The PDK used here is IHP SG13G2 with a modified .lib file: the timing, capacitance and power values were changed, while the .lef, .gds and wire RC files are unchanged. All results below are for the modified .lib, and differ from what the original PDK gives.

===== config.mk =====
export PLATFORM = ihp-sg13g2
export DESIGN_NAME = prefetch_unit_flat
export DESIGN_NICKNAME = d
export VERILOG_FILES = /design/src/rtl/prefetch_unit_if.sv /design/src/rtl/prefetch_unit.sv /design/src/flat_wrapper.sv
export SDC_FILE = /design/constraint.sdc
export NUM_CORES = 1
export LEC_CHECK = 0
export BUFFER_PORTS_ARGS = -buffer_cell sg13g2_buf_2
export CAP_MARGIN = 10
export CORE_ASPECT_RATIO = 0.7
export CORE_MARGIN = 24
export CORE_UTILIZATION = 59
export CTS_CLUSTER_SIZE = 8
export DETAILED_ROUTE_END_ITERATION = 16
export LIB_FILES = /design/modified/sg13g2_stdcell_typ_1p20V_25C.lib
export PLACE_DENSITY = 0.82
export SYNTH_ARGS = -nofsm -noshare
export SYNTH_HDL_FRONTEND = slang
export SYNTH_SLANG_ARGS = --single-unit

===== constraint.sdc =====
create_clock -name clk_i -period 1.3 [get_ports clk_i]
set_input_delay 0.26 -clock clk_i [delete_from_list [all_inputs] [get_ports clk_i]]
set_output_delay 0.26 -clock clk_i [all_outputs]
set_load 0.01 [all_outputs]

===== src/rtl/prefetch_unit_if.sv =====
// -----------------------------------------------------------------------------
// prefetch_unit_if
// Purpose : bundles the fetch-side bus, the redirect input and the decoder-side
//           handshake of the instruction prefetch unit.
// Modports:
//   master - the prefetch unit itself (drives requests and the queue head)
//   slave  - the environment (instruction bus, decoder, redirect source)
// Signals :
//   jump_i, jump_addr_i                  redirect request and target
//   ireqvalid_o, ireqready_i, ireqaddr_o fetch request channel
//   irspvalid_i, irsprerr_i, irspdata_i  fetch response channel
//   ins_valid_o, ins_accept_i            decoder handshake
//   ins_o, ins_pc_o, ins_rerr_o          queue head toward the decoder
// -----------------------------------------------------------------------------
interface prefetch_unit_if #(
  parameter int C_XLEN = 32
);
  logic              jump_i;
  logic [C_XLEN-1:0] jump_addr_i;
  logic              ireqvalid_o;
  logic              ireqready_i;
  logic [C_XLEN-1:0] ireqaddr_o;
  logic              irspvalid_i;
  logic              irsprerr_i;
  logic [31:0]       irspdata_i;
  logic              ins_valid_o;
  logic              ins_accept_i;
  logic [31:0]       ins_o;
  logic [C_XLEN-1:0] ins_pc_o;
  logic              ins_rerr_o;

  modport master (
    input  jump_i, jump_addr_i, ireqready_i, irspvalid_i, irsprerr_i,
           irspdata_i, ins_accept_i,
    output ireqvalid_o, ireqaddr_o, ins_valid_o, ins_o, ins_pc_o, ins_rerr_o
  );

  modport slave (
    output jump_i, jump_addr_i, ireqready_i, irspvalid_i, irsprerr_i,
           irspdata_i, ins_accept_i,
    input  ireqvalid_o, ireqaddr_o, ins_valid_o, ins_o, ins_pc_o, ins_rerr_o
  );
endinterface


===== src/rtl/prefetch_unit.sv =====
// -----------------------------------------------------------------------------
// prefetch_unit
// Purpose : instruction fetch front end. Issues in-order 32-bit word fetches,
//           queues the responses together with their PCs and hands them to the
//           decoder over a valid/accept handshake. A jump flushes the queue,
//           restarts fetching at the new PC and discards every response that
//           is still in flight for the old stream.
// Ports   :
//   clk_i    in  clock, all logic on the rising edge
//   reset_i  in  synchronous active-high reset
//   bus      master modport of prefetch_unit_if (request/response bus,
//            redirect input, decoder handshake)
// Parameters:
//   C_XLEN         address/PC width
//   C_FIFO_DEPTH_X log2 of queue depth (must be >= 1)
//   C_RESET_VECTOR first fetch PC after reset
// Configuration:
//   PFU_RERR_HALT_EN  when defined, a queued bus-error entry stops further
//                     requests until the next jump or reset; when undefined,
//                     fetching continues and the error only marks that entry.
// -----------------------------------------------------------------------------
module prefetch_unit #(
  parameter int                C_XLEN         = 32,
  parameter int                C_FIFO_DEPTH_X = 2,
  parameter logic [C_XLEN-1:0] C_RESET_VECTOR = {C_XLEN{1'b0}}
) (
  input logic             clk_i,
  input logic             reset_i,
  prefetch_unit_if.master bus
);

  localparam int PW    = C_FIFO_DEPTH_X;      // pointer width
  localparam int CW    = C_FIFO_DEPTH_X + 1;  // occupancy / credit counter width
  localparam int DEPTH = 2 ** C_FIFO_DEPTH_X;
  localparam logic [CW:0] C_DEPTH = (CW+1)'(DEPTH);

  // Queue storage
  logic [31:0]       data_q [DEPTH];
  logic [C_XLEN-1:0] pc_q   [DEPTH];
  logic              rerr_q [DEPTH];

  // Registered state
  logic [PW-1:0]     wr_ptr;
  logic [PW-1:0]     rd_ptr;
  logic [CW-1:0]     count;
  logic [CW-1:0]     outstanding;
  logic [CW-1:0]     discard;
  logic [C_XLEN-1:0] req_addr;
  logic [C_XLEN-1:0] rsp_pc;
  logic              req_valid;
  logic              halt;

  // Next-state values
  logic [PW-1:0]     wr_ptr_nxt;
  logic [PW-1:0]     rd_ptr_nxt;
  logic [CW-1:0]     count_nxt;
  logic [CW-1:0]     outstanding_nxt;
  logic [CW-1:0]     discard_nxt;
  logic [C_XLEN-1:0] req_addr_nxt;
  logic [C_XLEN-1:0] rsp_pc_nxt;
  logic              req_valid_nxt;
  logic              halt_nxt;

  // Per-cycle events
  logic              head_valid;
  logic              req_fire;
  logic              rsp_drop;
  logic              push;
  logic              pop;
  logic [C_XLEN-1:0] jump_target;

  // Handshake events of the current cycle; a jump overrides both queue ports.
  always_comb begin
    jump_target = bus.jump_addr_i & {{(C_XLEN-2){1'b1}}, 2'b00};
    head_valid  = (count != {CW{1'b0}});
    req_fire    = req_valid & bus.ireqready_i;
    rsp_drop    = (discard != {CW{1'b0}});
    push        = bus.irspvalid_i & ~rsp_drop & ~bus.jump_i;
    pop         = head_valid & bus.ins_accept_i & ~bus.jump_i;
  end

  // Next-state computation for pointers, counters, fetch PCs and halt.
  always_comb begin
    wr_ptr_nxt      = wr_ptr;
    rd_ptr_nxt      = rd_ptr;
    count_nxt       = count;
    outstanding_nxt = outstanding;
    discard_nxt     = discard;
    req_addr_nxt    = req_addr;
    rsp_pc_nxt      = rsp_pc;
    halt_nxt        = halt;

    // Outstanding counts requests on the bus, stale or not.
    case ({req_fire, bus.irspvalid_i})
      2'b10:   outstanding_nxt = outstanding + CW'(1'b1);
      2'b01:   outstanding_nxt = outstanding - CW'(1'b1);
      default: outstanding_nxt = outstanding;
    endcase

    if (bus.jump_i) begin
      // Everything already requested, including a request accepted in this
      // cycle, belongs to the old stream and must be thrown away on return.
      wr_ptr_nxt   = {PW{1'b0}};
      rd_ptr_nxt   = {PW{1'b0}};
      count_nxt    = {CW{1'b0}};
      discard_nxt  = outstanding_nxt;
      req_addr_nxt = jump_target;
      rsp_pc_nxt   = jump_target;
      halt_nxt     = 1'b0;
    end else begin
      if (push) begin
        wr_ptr_nxt = wr_ptr + PW'(1'b1);
        rsp_pc_nxt = rsp_pc + C_XLEN'(3'd4);
      end else begin
        wr_ptr_nxt = wr_ptr;
        rsp_pc_nxt = rsp_pc;
      end

      if (pop) begin
        rd_ptr_nxt = rd_ptr + PW'(1'b1);
      end else begin
        rd_ptr_nxt = rd_ptr;
      end

      case ({push, pop})
        2'b10:   count_nxt = count + CW'(1'b1);
        2'b01:   count_nxt = count - CW'(1'b1);
        default: count_nxt = count;
      endcase

      if (bus.irspvalid_i && rsp_drop) begin
        discard_nxt = discard - CW'(1'b1);
      end else begin
        discard_nxt = discard;
      end

      if (req_fire) begin
        req_addr_nxt = req_addr + C_XLEN'(3'd4);
      end else begin
        req_addr_nxt = req_addr;
      end

`ifdef PFU_RERR_HALT_EN
      if (push && bus.irsprerr_i) begin
        halt_nxt = 1'b1;
      end else begin
        halt_nxt = halt;
      end
`else
      halt_nxt = 1'b0;
`endif
    end

    // Credit: queued words plus words still on the bus never exceed the
    // queue depth, so a response always finds a free slot.
    req_valid_nxt = (({1'b0, count_nxt} + {1'b0, outstanding_nxt}) < C_DEPTH)
                    && !halt_nxt;
  end

  // Control state registers.
  always_ff @(posedge clk_i) begin
    if (reset_i) begin
      wr_ptr      <= {PW{1'b0}};
      rd_ptr      <= {PW{1'b0}};
      count       <= {CW{1'b0}};
      outstanding <= {CW{1'b0}};
      discard     <= {CW{1'b0}};
      req_addr    <= C_RESET_VECTOR;
      rsp_pc      <= C_RESET_VECTOR;
      req_valid   <= 1'b0;
      halt        <= 1'b0;
    end else begin
      wr_ptr      <= wr_ptr_nxt;
      rd_ptr      <= rd_ptr_nxt;
      count       <= count_nxt;
      outstanding <= outstanding_nxt;
      discard     <= discard_nxt;
      req_addr    <= req_addr_nxt;
      rsp_pc      <= rsp_pc_nxt;
      req_valid   <= req_valid_nxt;
      halt        <= halt_nxt;
    end
  end

  // Queue storage; cleared on reset so the head outputs start at zero.
  always_ff @(posedge clk_i) begin
    if (reset_i) begin
      for (int i = 0; i < DEPTH; i++) begin
        data_q[i] <= 32'h0000_0000;
        pc_q[i]   <= {C_XLEN{1'b0}};
        rerr_q[i] <= 1'b0;
      end
    end else if (push) begin
      data_q[wr_ptr] <= bus.irspdata_i;
      pc_q[wr_ptr]   <= rsp_pc;
      rerr_q[wr_ptr] <= bus.irsprerr_i;
    end else begin
      data_q[wr_ptr] <= data_q[wr_ptr];
    end
  end

  // Outputs come straight from registers; no response-to-decoder bypass.
  assign bus.ireqvalid_o = req_valid;
  assign bus.ireqaddr_o  = req_addr;
  assign bus.ins_valid_o = head_valid;
  assign bus.ins_o       = data_q[rd_ptr];
  assign bus.ins_pc_o    = pc_q[rd_ptr];
  assign bus.ins_rerr_o  = rerr_q[rd_ptr];

endmodule


===== src/flat_wrapper.sv =====
// flat-port wrapper written by rule: the top's interface ports become plain ports
module prefetch_unit_flat 
#(
  parameter int                C_XLEN         = 32,
  parameter int                C_FIFO_DEPTH_X = 2,
  parameter logic [C_XLEN-1:0] C_RESET_VECTOR = {C_XLEN{1'b0}}
)
  (clk_i, reset_i, bus_jump_i, bus_jump_addr_i, bus_ireqready_i, bus_irspvalid_i, bus_irsprerr_i, bus_irspdata_i, bus_ins_accept_i, bus_ireqvalid_o, bus_ireqaddr_o, bus_ins_valid_o, bus_ins_o, bus_ins_pc_o, bus_ins_rerr_o);
  prefetch_unit_if #(.C_XLEN(C_XLEN)) bus_i ();
  input logic clk_i;
  input logic reset_i;
  input wire logic [$bits(bus_i.jump_i)-1:0] bus_jump_i;
  input wire logic [$bits(bus_i.jump_addr_i)-1:0] bus_jump_addr_i;
  input wire logic [$bits(bus_i.ireqready_i)-1:0] bus_ireqready_i;
  input wire logic [$bits(bus_i.irspvalid_i)-1:0] bus_irspvalid_i;
  input wire logic [$bits(bus_i.irsprerr_i)-1:0] bus_irsprerr_i;
  input wire logic [$bits(bus_i.irspdata_i)-1:0] bus_irspdata_i;
  input wire logic [$bits(bus_i.ins_accept_i)-1:0] bus_ins_accept_i;
  output wire logic [$bits(bus_i.ireqvalid_o)-1:0] bus_ireqvalid_o;
  output wire logic [$bits(bus_i.ireqaddr_o)-1:0] bus_ireqaddr_o;
  output wire logic [$bits(bus_i.ins_valid_o)-1:0] bus_ins_valid_o;
  output wire logic [$bits(bus_i.ins_o)-1:0] bus_ins_o;
  output wire logic [$bits(bus_i.ins_pc_o)-1:0] bus_ins_pc_o;
  output wire logic [$bits(bus_i.ins_rerr_o)-1:0] bus_ins_rerr_o;
  assign bus_i.jump_i = bus_jump_i;
  assign bus_i.jump_addr_i = bus_jump_addr_i;
  assign bus_i.ireqready_i = bus_ireqready_i;
  assign bus_i.irspvalid_i = bus_irspvalid_i;
  assign bus_i.irsprerr_i = bus_irsprerr_i;
  assign bus_i.irspdata_i = bus_irspdata_i;
  assign bus_i.ins_accept_i = bus_ins_accept_i;
  assign bus_ireqvalid_o = bus_i.ireqvalid_o;
  assign bus_ireqaddr_o = bus_i.ireqaddr_o;
  assign bus_ins_valid_o = bus_i.ins_valid_o;
  assign bus_ins_o = bus_i.ins_o;
  assign bus_ins_pc_o = bus_i.ins_pc_o;
  assign bus_ins_rerr_o = bus_i.ins_rerr_o;
  prefetch_unit #(.C_XLEN(C_XLEN), .C_FIFO_DEPTH_X(C_FIFO_DEPTH_X), .C_RESET_VECTOR(C_RESET_VECTOR)) u_core (.clk_i(clk_i), .reset_i(reset_i), .bus(bus_i));
endmodule

===== ihp-sg13g2_excerpts/config.mk =====
# Excerpt of ihp-sg13g2/config.mk
# A value set with ?= is a default, which the design's own settings replace.
export DONT_USE_CELLS += \
sg13g2_lgcp_1 \
sg13g2_sighold \
sg13g2_slgcp_1 \
sg13g2_dfrbp_2
export IO_PLACER_V ?= Metal2
export IO_PLACER_H ?= Metal3
export MIN_ROUTING_LAYER    ?= Metal2
export MAX_ROUTING_LAYER    ?= Metal5

===== ihp-sg13g2_excerpts/tech.lef =====
# Excerpt of ihp-sg13g2/lef/sg13g2_tech.lef
LAYER Metal2
  TYPE ROUTING ;
  DIRECTION VERTICAL ;
  PITCH 0.48 ;
  WIDTH 0.20 ;
END Metal2
LAYER Metal3
  TYPE ROUTING ;
  DIRECTION HORIZONTAL ;
  PITCH 0.42 ;
  WIDTH 0.20 ;
END Metal3
LAYER Metal4
  TYPE ROUTING ;
  DIRECTION VERTICAL ;
  PITCH 0.48 ;
  WIDTH 0.20 ;
END Metal4
LAYER Metal5
  TYPE ROUTING ;
  DIRECTION HORIZONTAL ;
  PITCH 0.42 ;
  WIDTH 0.20 ;
END Metal5
# Excerpt of ihp-sg13g2/lef/sg13g2_stdcell.lef
SITE CoreSite
  CLASS CORE ;
  SIZE 0.48 BY 3.78 ;
END CoreSite

===== ihp-sg13g2_excerpts/setRC.tcl =====
# Excerpt of ihp-sg13g2/setRC.tcl
# kohm/um and pF/um, for estimates until the routed wires are extracted.
set_layer_rc -layer Metal2 -resistance 2.53519E-03 -capacitance 1.69121E-04
set_layer_rc -layer Metal3 -resistance 1.54329E-03 -capacitance 1.82832E-04
set_layer_rc -layer Metal4 -resistance 6.31424E-04 -capacitance 1.66454E-04
set_layer_rc -layer Metal5 -resistance 6.84051E-04 -capacitance 8.57431E-05
set_wire_rc -signal -resistance 2.07259E-03 -capacitance 1.73072E-04
set_wire_rc -clock -resistance 2.48603E-03 -capacitance 1.44812E-04

===== ihp-sg13g2_excerpts/modified/cells.lib =====
/* modified .lib: these are not the original PDK's values */
/* Excerpt of the modified library that the flow read. Cells: for some kinds of gate, the type with
   the most total area after synthesis of run 1. It also covers part of the worst setup path after
   synthesis of run 1. Some of that path's arcs have their delay table, with only the index points
   near the path's slews and loads. Of an arc's conditions, only those that set its delay on the
   path are kept. Further tables are examples, with their first few index points only. Everything
   else is left out. */
/* /design/modified/sg13g2_stdcell_typ_1p20V_25C.lib (modified) */
library (sg13g2_stdcell_typ_1p20V_25C) {
  delay_model : table_lookup;
  capacitive_load_unit (1,pf);
  leakage_power_unit : "1pW";
  time_unit : "1ns";
  voltage_unit : "1V";
  nom_voltage : 1.2;
  power_lut_template (POWER_7x7ds1) {
    variable_1 : input_transition_time;
    variable_2 : total_output_net_capacitance;
  }
  lu_table_template (TIMING_DELAY_7x7ds1) {
    variable_1 : input_net_transition;
    variable_2 : total_output_net_capacitance;
  }
  power_lut_template (passive_POWER_7x1ds1) {
    variable_1 : input_transition_time;
  }
  cell (sg13g2_a21oi_1) {
    area : 9.072;
    pin (Y) {
      direction : "output";
      function : "!((A1*A2)+B1)";
      timing () {
        related_pin : "A2";
        timing_sense : negative_unate;
        timing_type : combinational;
        cell_rise (TIMING_DELAY_7x7ds1) {
          index_1 ("0.0186, 0.0966, 0.174");
          index_2 ("0.001, 0.0234, 0.039");
          values ( \
            "0.0478026, 0.162212, 0.240814", \
            "0.0723183, 0.191084, 0.269809", \
            "0.0871183, 0.215304, 0.294786" \
          );
        }
      }
    }
    pin (A1) {
      direction : "input";
      capacitance : 0.00382768;
    }
    pin (A2) {
      direction : "input";
      capacitance : 0.00387285;
    }
    pin (B1) {
      direction : "input";
      capacitance : 0.00365543;
    }
  }
  cell (sg13g2_a22oi_1) {
    area : 10.8486;
    cell_leakage_power : 287.451;
    pin (Y) {
      direction : "output";
      function : "!((A1*A2)+(B1*B2))";
    }
    pin (A1) {
      direction : "input";
      capacitance : 0.00394158;
    }
    pin (A2) {
      direction : "input";
      capacitance : 0.00393153;
    }
    pin (B1) {
      direction : "input";
      capacitance : 0.00385809;
    }
    pin (B2) {
      direction : "input";
      capacitance : 0.00382955;
    }
  }
  cell (sg13g2_and3_1) {
    area : 12.7008;
    cell_leakage_power : 416.52;
    pin (X) {
      direction : "output";
      function : "(A*B*C)";
    }
    pin (A) {
      direction : "input";
      capacitance : 0.00273858;
    }
    pin (B) {
      direction : "input";
      capacitance : 0.00271556;
    }
    pin (C) {
      direction : "input";
      capacitance : 0.00272428;
    }
  }
  cell (sg13g2_and4_1) {
    area : 14.5152;
    pin (X) {
      direction : "output";
      function : "(A*B*C*D)";
      timing () {
        related_pin : "D";
        timing_sense : positive_unate;
        timing_type : combinational;
        cell_rise (TIMING_DELAY_7x7ds1) {
          index_1 ("0.0186, 0.0966, 0.174");
          index_2 ("0.001, 0.0234");
          values ( \
            "0.099165, 0.157986", \
            "0.119009, 0.178102", \
            "0.133584, 0.19342" \
          );
        }
      }
    }
    pin (A) {
      direction : "input";
      capacitance : 0.00255935;
    }
    pin (B) {
      direction : "input";
      capacitance : 0.00269545;
    }
    pin (C) {
      direction : "input";
      capacitance : 0.00269049;
    }
    pin (D) {
      direction : "input";
      capacitance : 0.00269908;
    }
  }
  cell (sg13g2_buf_1) {
    area : 7.2576;
    cell_leakage_power : 167.682;
    pin (X) {
      direction : "output";
      function : "A";
      timing () {
        related_pin : "A";
        timing_sense : positive_unate;
        timing_type : combinational;
        cell_rise (TIMING_DELAY_7x7ds1) {
          index_1 ("0.0186, 0.0966");
          index_2 ("0.001, 0.0234");
          values ( \
            "0.0278325, 0.0645764", \
            "0.0464656, 0.0835677" \
          );
        }
      }
    }
    pin (A) {
      direction : "input";
      capacitance : 0.00255763;
    }
  }
  cell (sg13g2_dfrbpq_1) {
    area : 48.9888;
    cell_leakage_power : 1082.29;
    pin (Q) {
      direction : "output";
      function : "IQ";
      timing () {
        related_pin : "CLK";
        timing_sense : non_unate;
        timing_type : rising_edge;
        cell_rise (TIMING_DELAY_7x7ds1) {
          index_1 ("0.0186, 0.0966");
          index_2 ("0.001, 0.0234, 0.039");
          values ( \
            "0.0937872, 0.132934, 0.158923", \
            "0.11633, 0.155821, 0.18188" \
          );
        }
      }
    }
    pin (CLK) {
      direction : "input";
      capacitance : 0.00382216;
      internal_power () {
        rise_power (passive_POWER_7x1ds1) {
          index_1 ("0.0186, 0.0966");
          values ( \
            "0.0131457, 0.012686" \
          );
        }
      }
    }
    pin (D) {
      direction : "input";
      capacitance : 0.00195908;
    }
    pin (RESET_B) {
      direction : "input";
      capacitance : 0.00701959;
    }
    ff (IQ,IQN) {
      clear : "RESET_B'";
      clocked_on : "CLK";
      next_state : "D";
    }
  }
  cell (sg13g2_inv_1) {
    area : 5.4432;
    cell_leakage_power : 121.596;
    pin (Y) {
      direction : "output";
      function : "!(A)";
      timing () {
        related_pin : "A";
        timing_sense : negative_unate;
        timing_type : combinational;
        cell_rise (TIMING_DELAY_7x7ds1) {
          index_1 ("0.0186, 0.0966");
          index_2 ("0.001, 0.0234");
          values ( \
            "0.0170687, 0.0704644", \
            "0.0330617, 0.105725" \
          );
        }
      }
    }
    pin (A) {
      direction : "input";
      capacitance : 0.00344094;
    }
  }
  cell (sg13g2_mux4_1) {
    area : 38.1024;
    cell_leakage_power : 925.3;
    pin (X) {
      direction : "output";
      function : "(A0*(!S0*!S1))+(A1*(S0*!S1))+(A2*(!S0*S1))+(A3*(S0*S1))";
      timing () {
        related_pin : "A0";
        timing_sense : positive_unate;
        timing_type : combinational;
        cell_rise (TIMING_DELAY_7x7ds1) {
          index_1 ("0.0186, 0.0966, 0.174");
          index_2 ("0.001, 0.0234, 0.039");
          values ( \
            "0.10587, 0.167225, 0.201849", \
            "0.131243, 0.192703, 0.22734", \
            "0.152462, 0.214651, 0.249305" \
          );
        }
      }
      internal_power () {
        related_pin : "S1";
        rise_power (POWER_7x7ds1) {
          index_1 ("0.0186, 0.0966, 0.174");
          index_2 ("0.001, 0.0234, 0.039");
          values ( \
            "0.00542862, 0.00564704, 0.0056804", \
            "0.00564281, 0.00590736, 0.00592473", \
            "0.00584133, 0.00604142, 0.00609398" \
          );
        }
      }
    }
    pin (A0) {
      direction : "input";
      capacitance : 0.00308846;
    }
    pin (A1) {
      direction : "input";
      capacitance : 0.00306331;
    }
    pin (A2) {
      direction : "input";
      capacitance : 0.00308697;
    }
    pin (A3) {
      direction : "input";
      capacitance : 0.00315552;
    }
    pin (S0) {
      direction : "input";
      capacitance : 0.00915615;
    }
    pin (S1) {
      direction : "input";
      capacitance : 0.00557004;
    }
  }
  cell (sg13g2_nand2_1) {
    area : 7.2576;
    cell_leakage_power : 157.616;
    pin (Y) {
      direction : "output";
      function : "!(A*B)";
      internal_power () {
        related_pin : "B";
        rise_power (POWER_7x7ds1) {
          index_1 ("0.0186, 0.0966");
          index_2 ("0.001, 0.0234, 0.039");
          values ( \
            "0.00186061, 0.00200133, 0.00197779", \
            "0.0017151, 0.00187149, 0.00187645" \
          );
        }
      }
    }
    pin (A) {
      direction : "input";
      capacitance : 0.00375171;
    }
    pin (B) {
      direction : "input";
      capacitance : 0.00387156;
    }
  }
  cell (sg13g2_nand4_1) {
    area : 10.8864;
    pin (Y) {
      direction : "output";
      function : "!(A*B*C*D)";
      timing () {
        related_pin : "D";
        timing_sense : negative_unate;
        timing_type : combinational;
        cell_fall (TIMING_DELAY_7x7ds1) {
          index_1 ("0.0186, 0.0966, 0.174, 0.3294, 0.6408");
          index_2 ("0.001, 0.0234, 0.039");
          values ( \
            "0.079638, 0.250454, 0.368101", \
            "0.104442, 0.278386, 0.396379", \
            "0.12144, 0.300899, 0.419409", \
            "0.14639, 0.339854, 0.461344", \
            "0.180129, 0.405482, 0.535297" \
          );
        }
      }
    }
    pin (A) {
      direction : "input";
      capacitance : 0.00373234;
    }
    pin (B) {
      direction : "input";
      capacitance : 0.00391344;
    }
    pin (C) {
      direction : "input";
      capacitance : 0.00393779;
    }
    pin (D) {
      direction : "input";
      capacitance : 0.00389914;
    }
  }
  cell (sg13g2_nor2_1) {
    area : 7.2576;
    cell_leakage_power : 142.628;
    pin (Y) {
      direction : "output";
      function : "!(A+B)";
    }
    pin (A) {
      direction : "input";
      capacitance : 0.00410492;
    }
    pin (B) {
      direction : "input";
      capacitance : 0.00394073;
    }
  }
  cell (sg13g2_nor4_1) {
    area : 10.8864;
    pin (Y) {
      direction : "output";
      function : "!(A+B+C+D)";
      timing () {
        related_pin : "C";
        timing_sense : negative_unate;
        timing_type : combinational;
        cell_rise (TIMING_DELAY_7x7ds1) {
          index_1 ("0.0186, 0.0966");
          index_2 ("0.001, 0.0234");
          values ( \
            "0.0751762, 0.280702", \
            "0.0936058, 0.300598" \
          );
        }
      }
    }
    pin (A) {
      direction : "input";
      capacitance : 0.00403211;
    }
    pin (B) {
      direction : "input";
      capacitance : 0.00405405;
    }
    pin (C) {
      direction : "input";
      capacitance : 0.00401265;
    }
    pin (D) {
      direction : "input";
      capacitance : 0.003824;
    }
  }
  cell (sg13g2_o21ai_1) {
    area : 9.072;
    cell_leakage_power : 310.268;
    pin (Y) {
      direction : "output";
      function : "!((A1+A2)*B1)";
      timing () {
        related_pin : "A1";
        timing_sense : negative_unate;
        timing_type : combinational;
        cell_rise (TIMING_DELAY_7x7ds1) {
          index_1 ("0.0186, 0.0966, 0.174");
          index_2 ("0.001, 0.0234, 0.039");
          values ( \
            "0.0594889, 0.199028, 0.294576", \
            "0.08486, 0.227868, 0.323668", \
            "0.101357, 0.252551, 0.348701" \
          );
        }
      }
    }
    pin (A1) {
      direction : "input";
      capacitance : 0.0043493;
    }
    pin (A2) {
      direction : "input";
      capacitance : 0.00430937;
    }
    pin (B1) {
      direction : "input";
      capacitance : 0.00414042;
    }
  }
  cell (sg13g2_or2_1) {
    area : 9.072;
    cell_leakage_power : 333.195;
    pin (X) {
      direction : "output";
      function : "(A+B)";
      timing () {
        related_pin : "A";
        timing_sense : positive_unate;
        timing_type : combinational;
        cell_rise (TIMING_DELAY_7x7ds1) {
          index_1 ("0.0186, 0.0966, 0.174");
          index_2 ("0.001, 0.0234");
          values ( \
            "0.0603124, 0.130905", \
            "0.100078, 0.17123", \
            "0.125722, 0.197804" \
          );
        }
      }
    }
    pin (A) {
      direction : "input";
      capacitance : 0.00318469;
    }
    pin (B) {
      direction : "input";
      capacitance : 0.00296328;
    }
  }
  cell (sg13g2_tiehi) {
    area : 7.2576;
    cell_leakage_power : 80.7119;
    pin (L_HI) {
      direction : "output";
      function : "1";
    }
  }
  cell (sg13g2_xnor2_1) {
    area : 14.5152;
    cell_leakage_power : 484.97;
    pin (Y) {
      direction : "output";
      function : "!(A^B)";
    }
    pin (A) {
      direction : "input";
      capacitance : 0.00539692;
    }
    pin (B) {
      direction : "input";
      capacitance : 0.00488478;
    }
  }
  cell (sg13g2_xor2_1) {
    area : 14.5152;
    pin (X) {
      direction : "output";
      function : "(A^B)";
      timing () {
        related_pin : "B";
        timing_sense : positive_unate;
        timing_type : combinational;
        when : "!A";
        cell_fall (TIMING_DELAY_7x7ds1) {
          index_1 ("0.0966, 0.174, 0.3294");
          index_2 ("0.001, 0.0234, 0.039");
          values ( \
            "0.0998384, 0.155335, 0.186923", \
            "0.118755, 0.175649, 0.207615", \
            "0.145575, 0.205245, 0.237271" \
          );
        }
      }
    }
    pin (A) {
      direction : "input";
      capacitance : 0.00551546;
    }
    pin (B) {
      direction : "input";
      capacitance : 0.00493019;
    }
  }
}

The following results are with the modified .lib, not the original.
[Use of the excerpt's cells after synthesis of run 1]
Cells by type
  dfrbpq_1: number 328, area of all instances 16068.3 µm²
  nand2_1: number 388, area of all instances 2815.9 µm²
  mux4_1: number 63, area of all instances 2400.5 µm²
  o21ai_1: number 228, area of all instances 2068.4 µm²
  buf_1: number 122, area of all instances 885.4 µm²
  a22oi_1: number 65, area of all instances 705.2 µm²
  xnor2_1: number 41, area of all instances 595.1 µm²
  a21oi_1: number 65, area of all instances 589.7 µm²
  inv_1: number 85, area of all instances 462.7 µm²
  xor2_1: number 19, area of all instances 275.8 µm²
  nand4_1: number 20, area of all instances 217.7 µm²
  nor2_1: number 27, area of all instances 196.0 µm²
  and3_1: number 8, area of all instances 101.6 µm²
  nor4_1: number 8, area of all instances 87.1 µm²
  and4_1: number 4, area of all instances 58.1 µm²
  or2_1: number 4, area of all instances 36.3 µm²
  tiehi: number 1, area of all instances 7.3 µm²
  types not in the excerpt (22): number 133, area of all instances 1442.4 µm²
  total: number 1609, area of all instances 29013.4 µm²

[Worst setup path after synthesis of run 1, arc by arc]
No wires, ideal clock.
Launch
  kind: in2reg
  arrival at the input port: 0.2600 ns
Arc by arc
  and4_1: arc D to X, transitions rise to rise, input transition 0.0000 ns, load capacitance 0.0026 pF, arc delay 0.0986 ns, arrival at the output 0.3586 ns
  buf_1: arc A to X, transitions rise to rise, input transition 0.0267 ns, load capacitance 0.0149 pF, arc delay 0.0526 ns, arrival at the output 0.4112 ns
  nand4_1: arc D to Y, transitions rise to fall, input transition 0.0393 ns, load capacitance 0.0025 pF, arc delay 0.0979 ns, arrival at the output 0.5092 ns
  buf_1: arc A to X, transitions fall to fall, input transition 0.0696 ns, load capacitance 0.0361 pF, arc delay 0.0889 ns, arrival at the output 0.5981 ns
  nor4_1: arc C to Y, transitions fall to rise, input transition 0.0661 ns, load capacitance 0.0130 pF, arc delay 0.1972 ns, arrival at the output 0.7953 ns
  nand4_1: arc D to Y, transitions rise to fall, input transition 0.2129 ns, load capacitance 0.0048 pF, arc delay 0.1592 ns, arrival at the output 0.9544 ns
  xor2_1: arc B to X, transitions fall to fall, input transition 0.0979 ns, load capacitance 0.0038 pF, arc delay 0.1071 ns, arrival at the output 1.0615 ns
  a21oi_1: arc A2 to Y, transitions fall to rise, input transition 0.0506 ns, load capacitance 0.0020 pF, arc delay 0.0628 ns, arrival at the output 1.1243 ns
End of the path
  arrival time: 1.1243 ns
  required time: 1.2259 ns
  slack: 0.1016 ns

The following results are with the modified .lib, not the original.
==> results.json, run 1 <==
{
  "maxCapViolations": 0,
  "endpoint_kind": "flip-flop",
  "clock-sinks": 328,
  "dp_slack_ns": 0.0178,
  "r2r-start": "u_core.rsp_pc[20]",
  "yosysTopAreaCellShare": 0.554,
  "finalMaxSlewViolations": 0,
  "yosysUniqueCellTypes": 39,
  "finalCritPeriodShare": 0.906,
  "path_max_fanout": 7,
  "drt.antenna.violating_nets": 0,
  "worst_ep_arrival_time_ns": 1.27,
  "fin_crit_ns": 1.18,
  "syn_area_um2": 29000,
  "final_cell_mix": "388 x nand2_1, 328 x dfrbpq_1, 328 x tiehi",
  "total_power_mw": 28.0,
  "die_w_um": 313,
  "htree_levels": 3,
  "syn_area_per_cell_um2": 18.0,
  "grt_max_degree": 9,
  "nWellTaps": 0,
  "grt_use_total": 0.102,
  "cts.path.max_buffers": 3,
  "fp-row-count": 48,
  "grt_pass1_wl_um": 90500,
  "diodes": 0,
  "die_y_um": 234,
  "dp_cells": 2156,
  "antenna_found_initial": 0,
  "finalHoldViolations": 0,
  "yosys_warnings": 1,
  "crit_path_start_kind": "flip-flop",
  "final_util": 0.750,
  "fp.coreArea_um2": 48100,
  "fin_setup_tns_ns": 0,
  "crit_end": "u_core.rsp_pc[29]",
  "final_area_um2": 36100,
  "setup_viol": 0,
  "hpwl_um": 45100,
  "drcViolationCount": 0,
  "place_congestion": 0.501,
  "start_util": 0.604,
  "synthTopCellsByArea": "dfrbpq_1 55%, nand2_1 9.7%, mux4_1 8.3%, o21ai_1 7.1%, buf_1 3.1%",
  "hold_ws_ns": 0.204,
  "cp.required_ns": 1.40,
  "grt_overflow": 0,
  "viasPerCell": 5.80,
  "portBuffers": 163,
  "worst-setup-path-type": "flip-flop to flip-flop",
  "layout_commonest_cell": "nand2_1",
  "grt_pass1_vias": 13200,
  "synth_area_leader_cell": "dfrbpq_1",
  "boundaryPins": 170,
  "fp.dieArea_um2": 73100,
  "cts_buffers": 50,
  "power.leakage_nw": 1610,
  "layout-drive-gt1-share": 0.134,
  "tritoncts": "done",
  "synth_seq_area_share": 0.554,
  "postSynthCellCount": 1609,
  "peakVddDrop_mv": 23.3,
  "reg2reg_slack_ns": 0.12,
  "clk_latency_ns": 0.18,
  "timing.final.ws_setup_ns": 0.122,
  "synth_flop_cell": "dfrbpq_1",
  "p_per_area_nw_per_um2": 776,
  "reg2reg_to": "u_core.rsp_pc[29]",
  "hold_class": "flip-flop to flip-flop",
  "cts.hold.buffers_added": 0,
  "post-cts-setup-buffers": 0,
  "tightest_slew_ns": 0.204,
  "r2r_cells": 6,
  "maxSlewHeadroom": 0.919,
  "num_vias": 12800,
  "yosys_register_bits": 328,
  "fmax_mhz": 849,
  "rsz0062_at_grt": "no",
  "drv_fanout": 0,
  "syn2layout_area_growth_pct": 24.2,
  "cts_resized": 0,
  "drt_iter0_drc": 743,
  "crit_start": "u_core.rsp_pc[20]",
  "cts-root-buf": "buf_8",
  "fin_worst_skew_ns": 0.00704,
  "wl_per_cell_um": 26.2,
  "status": "completed",
  "place_area_um2": 33700,
  "drt_first_pass_iters": 5,
  "final_cells": 2213,
  "drt_wl_total_um": 58100,
  "path_clk_slew_ns": 0.02,
  "nets": 2279
}
-- cell families (layout without fill, tap and decap cells) --
kind of cell,after synthesis,after routing,synth area share
xor gates and xnor gates,60,60,0.0300
muxes,63,63,0.0827
DFF,328,328,0.554
AOI/OAI and AO/OA,371,371,0.122
other,2,332,0.000500
buffers and inverters,244,518,0.0610
and+or+nand+nor,541,541,0.150
-- cell type report --
type | instances | area, um2
inverters | 85 | 463
repair buffers | 376 | 3560
multi-input cells | 1035 | 11200
clock buffers | 57 | 2390
flip-flops and latches | 328 | 16100
tie cells | 332 | 2410
fillers | 2007 | 12000
-- cells in the mapped netlist (2+ instances only) --
cell	n
o21ai_1	228
nor3_2	3
nor2_1	27
nor4_1	8
nand2b_1	7
xnor2_1	41
buf_1	122
buf_8	4
or3_1	2
a22oi_1	65
inv_1	85
dfrbpq_1	328
and2_1	9
buf_4	5
mux4_1	63
nand3_1	24
nand2_1	388
buf_2	28
nor3_1	20
xor2_1	19
nand3b_1	2
or4_1	2
nand4_1	20
a21oi_1	65
a21o_1	8
nor2b_1	6
and4_1	4
and3_1	8
or2_1	4
a221oi_1	4
nor4_2	2
-- how the worst min path moves through the flow --
stage	startpoint	to	slack, ns	cells past startpoint
floorplan	u_core.data_q[1][0]	u_core.data_q[1][0]	0.19	2
global placement	u_core.data_q[1][28]	u_core.data_q[1][28]	0.20	2
detailed placement	u_core.data_q[1][3]	u_core.data_q[1][3]	0.20	2
CTS	bus_irspdata_i[31]	u_core.data_q[2][31]	0.19	3
global route	bus_irspdata_i[10]	u_core.data_q[0][10]	0.18	3
finish	u_core.pc_q[2][14]	u_core.pc_q[2][14]	0.20	2
-- worst max-delay path: stages (launching register included) --
cell      delay [ns]
dfrbpq_1        0.16
and4_2          0.17
nand4_1         0.15
or4_2           0.36
o21ai_1         0.13
nand2b_2        0.07
a21oi_2         0.06
-- flip-flops by register name, indices dropped and copies added (netlist names), named ones only --
register,count
u_core.discard,3
u_core.count,3
u_core.pc_q,120
u_core.rsp_pc,30
u_core.bus.ireqvalid_o,1
u_core.outstanding,3
u_core.data_q,128
u_core.wr_ptr,2
u_core.rd_ptr,2
u_core.rerr_q,4
u_core.bus.ireqaddr_o,30
-- per-layer routing --
layer	routed length, um	GRT usage	vias to the layer above
Metal5	0	0	-
Metal1	-	-	6673
Metal2	31900	0.258	5908
Metal3	24700	0.160	264
Metal4	1460	0.00128	0
-- power by group --
| group | switching [mW] | total [mW] | internal [mW] |
|---|---|---|---|
| Clock | 3.52 | 9.71 | 6.19 |
| Combinational | 0.848 | 1.32 | 0.474 |
| Sequential | 0.212 | 17.0 | 16.7 |
Power figures use the tool's default switching activity.
==> inputs of run 2 (changes only) <==
ABC_AREA = 1   (was unset)
The following results are with the modified .lib, not the original.
==> results.json, run 2 <==
{
  "layout-drive-gt1-share": 0.135,
  "r2r-start": "u_core.rsp_pc[2]",
  "finalCritPeriodShare": 1.39,
  "comb_power_share": 0.052,
  "nets": 2711,
  "tightest_slew_ns": 0.238,
  "grt_pass1_wl_um": 103000,
  "htree_levels": 3,
  "diodes": 0,
  "drv_fanout": 0,
  "p_seq_frac": 0.600,
  "slowest_delay_ns": 0.11,
  "syn2layout_area_growth_pct": 27.9,
  "setup_viol": 28,
  "worst_ep_arrival_time_ns": 1.91,
  "cts-root-buf": "buf_8",
  "largest_register_ffs": 128,
  "endpoint_kind": "flip-flop",
  "maxSlewHeadroom": 0.905,
  "viasPerCell": 5.80,
  "start_util": 0.605,
  "antenna_found_initial": 0,
  "hold_ws_ns": 0.205,
  "grt_pass1_vias": 15300,
  "swShare": 0.167,
  "nFillCells": 2014,
  "cts_buffers": 50,
  "largest_register": "u_core.data_q",
  "cts.path.max_buffers": 3,
  "postSynthCellCount": 1902,
  "p_int_mw": 23.3,
  "hold_path.startpoint": "u_core.data_q[3][24]",
  "grt_overflow": 0,
  "reg2reg_slack_ns": -0.51,
  "crit_start": "u_core.rsp_pc[2]",
  "nWellTaps": 0,
  "largestRegisters": "u_core.data_q (128), u_core.pc_q (120)",
  "tritoncts": "done",
  "maxCapViolations": 0,
  "fin_crit_ns": 1.81,
  "yosys_warnings": 1,
  "fp.dieArea_um2": 73400,
  "finalMaxSlewViolations": 0,
  "grt_use_metal3": 0.180,
  "drcViolationCount": 0,
  "hold_class": "flip-flop to flip-flop",
  "crit_path_start_kind": "flip-flop",
  "busiest_layer": "Metal2",
  "fmax_mhz": 553,
  "yosys_register_bits": 328,
  "seq_area_um2": 16100,
  "final_util": 0.774,
  "switchingPower_mw": 4.67,
  "syn_area_per_cell_um2": 15.3,
  "fin_setup_tns_ns": -8.54,
  "cts.hold.buffers_added": 0,
  "total_power_mw": 27.9,
  "synth_common_cells": "332 x inv_1, 328 x dfrbpq_1, 265 x a22oi_1",
  "final_cell_mix": "328 x tiehi, 325 x inv_1, 323 x dfrbpq_1",
  "dp_cells": 2561,
  "path_common_cell": "nand2_2",
  "die_y_um": 234,
  "r2r_cells": 25,
  "drt_iter0_drc": 1010,
  "dp_slack_ns": -0.587,
  "yosysTopAreaCellShare": 0.551,
  "portBuffers": 163,
  "grt_max_degree": 9,
  "fin_worst_skew_ns": 0.00781,
  "place_area_um2": 34400,
  "final_area_um2": 37300,
  "drt_first_pass_iters": 4,
  "final_cells": 2645,
  "status": "complete, but fails checks",
  "fp-row-count": 48,
  "multi_input_area_um2": 10500,
  "reg2reg_to": "u_core.rsp_pc[31]",
  "boundaryPins": 170,
  "power.leakage_nw": 1500,
  "path_clk_slew_ns": 0.01,
  "clock-sinks": 328,
  "path_max_fanout": 2,
  "num_vias": 15300,
  "yosysUniqueCellTypes": 27,
  "peakVddDrop_mv": 11.5,
  "rsz0062_at_grt": "yes",
  "crit_end": "u_core.rsp_pc[31]",
  "grt_util_metal4": 0.00495,
  "grt_use_metal2": 0.290,
  "syn_area_um2": 29200,
  "synthTopCellsByArea": "dfrbpq_1 55%, a22oi_1 9.9%, a21oi_1 7.6%, inv_1 6.2%, nand2_1 4.2%",
  "drt_wl_total_um": 66300,
  "fp.coreArea_um2": 48200,
  "place_congestion": 0.502,
  "wl_per_cell_um": 25.1,
  "grt_use_total": 0.116,
  "die_w_um": 314,
  "clk_latency_ns": 0.17,
  "timing.final.ws_setup_ns": -0.508,
  "synth_flop_cell": "dfrbpq_1",
  "violations": "negative setup slack",
  "synth_area_leader_cell": "dfrbpq_1",
  "synth.most_common_cell": "inv_1",
  "crit_slowest_cell": "dfrbpq_2",
  "worst-setup-path-type": "flip-flop to flip-flop",
  "p_per_area_nw_per_um2": 749,
  "pwr-share-clk": 0.348,
  "synth_seq_area_share": 0.551,
  "layout_commonest_cell": "tiehi",
  "hpwl_um": 51200,
  "drt.antenna.violating_nets": 0,
  "finalHoldViolations": 0,
  "cp.required_ns": 1.40
}
-- run 2: cell types whose count changed in the layout (fill, tap and decap cells not counted), moves of 63 or more --
cell     change
mux4_1      -63
a21oi_1    +170
inv_1      +240
a22oi_1    +200
o21ai_1    -192
buf_1      +121
nand2_1    -227
nor2_1     +103
and2_1      +69
-- run 2: area by class of cell --
cell class                      count  area share
Clock buffer                       57      0.0641
Inverter                          332      0.0490
Multi-Input combinational cell   1105       0.282
Sequential cell                   328       0.431
Tie cell                          332      0.0646
Timing Repair Buffer              491       0.109
-- run 2: cells by family after synthesis --
kind of cell / Yosys count / share of synthesized area
compound gates: 578 / 0.202
simple gates: 514 / 0.144
buf+inv: 467 / 0.0959
other cells: 2 / 0.000498
xor+xnor: 13 / 0.00647
flops: 328 / 0.551
-- run 2: what timing repair did --
| action | 4_1_cts | 5_1_grt |
|---|---|---|
| gates resized for setup | 26 | 48 |
| setup buffers | 37 | 21 |
| pin swaps | 22 | 26 |
| hold endpoints to repair | 0 | 0 |
| setup endpoints to repair | 27 | 45 |
-- run 2: power by group through the flow --
| stage | logic (mW) | registers (mW) | clock network [mW] |
|---|---|---|---|
| 2_1_floorplan | 0.831 | 16.8 | 0 |
| 3_3_place_gp | 1.32 | 16.8 | 0 |
| 6_report | 1.44 | 16.8 | 9.73 |
| 3_5_place_dp | 1.36 | 16.8 | 0 |
| 4_1_cts | 1.37 | 16.8 | 9.75 |
| 5_1_grt | 1.58 | 16.8 | 10.1 |
-- run 2: worst min path at each step --
stage                                           end  slack (ns)  cells past startpoint
after floorplan                u_core.data_q[3][31]        0.19                      2
after global placement            u_core.pc_q[3][3]        0.20                      2
after detailed placement       u_core.data_q[3][24]        0.20                      2
after CTS                 u_core.bus.ireqaddr_o[12]        0.19                      2
after global routing      u_core.bus.ireqaddr_o[12]        0.19                      2
final                          u_core.data_q[3][24]        0.20                      2
-- run 2: worst max-delay path, delay by kind of cell (launching register included) --
family	cells	cell delay, ns
xor gates and xnor gates	1	0.09
buffers and inverters	4	0.22
DFF	1	0.11
and+or+nand+nor	20	1.32
-- run 2: metal layers --
layer   up-vias  routed length [um]
Metal2     6957               34300
Metal3      631               28300
Metal1     7742                   -
Metal4        4                3590
Metal5        -                  30
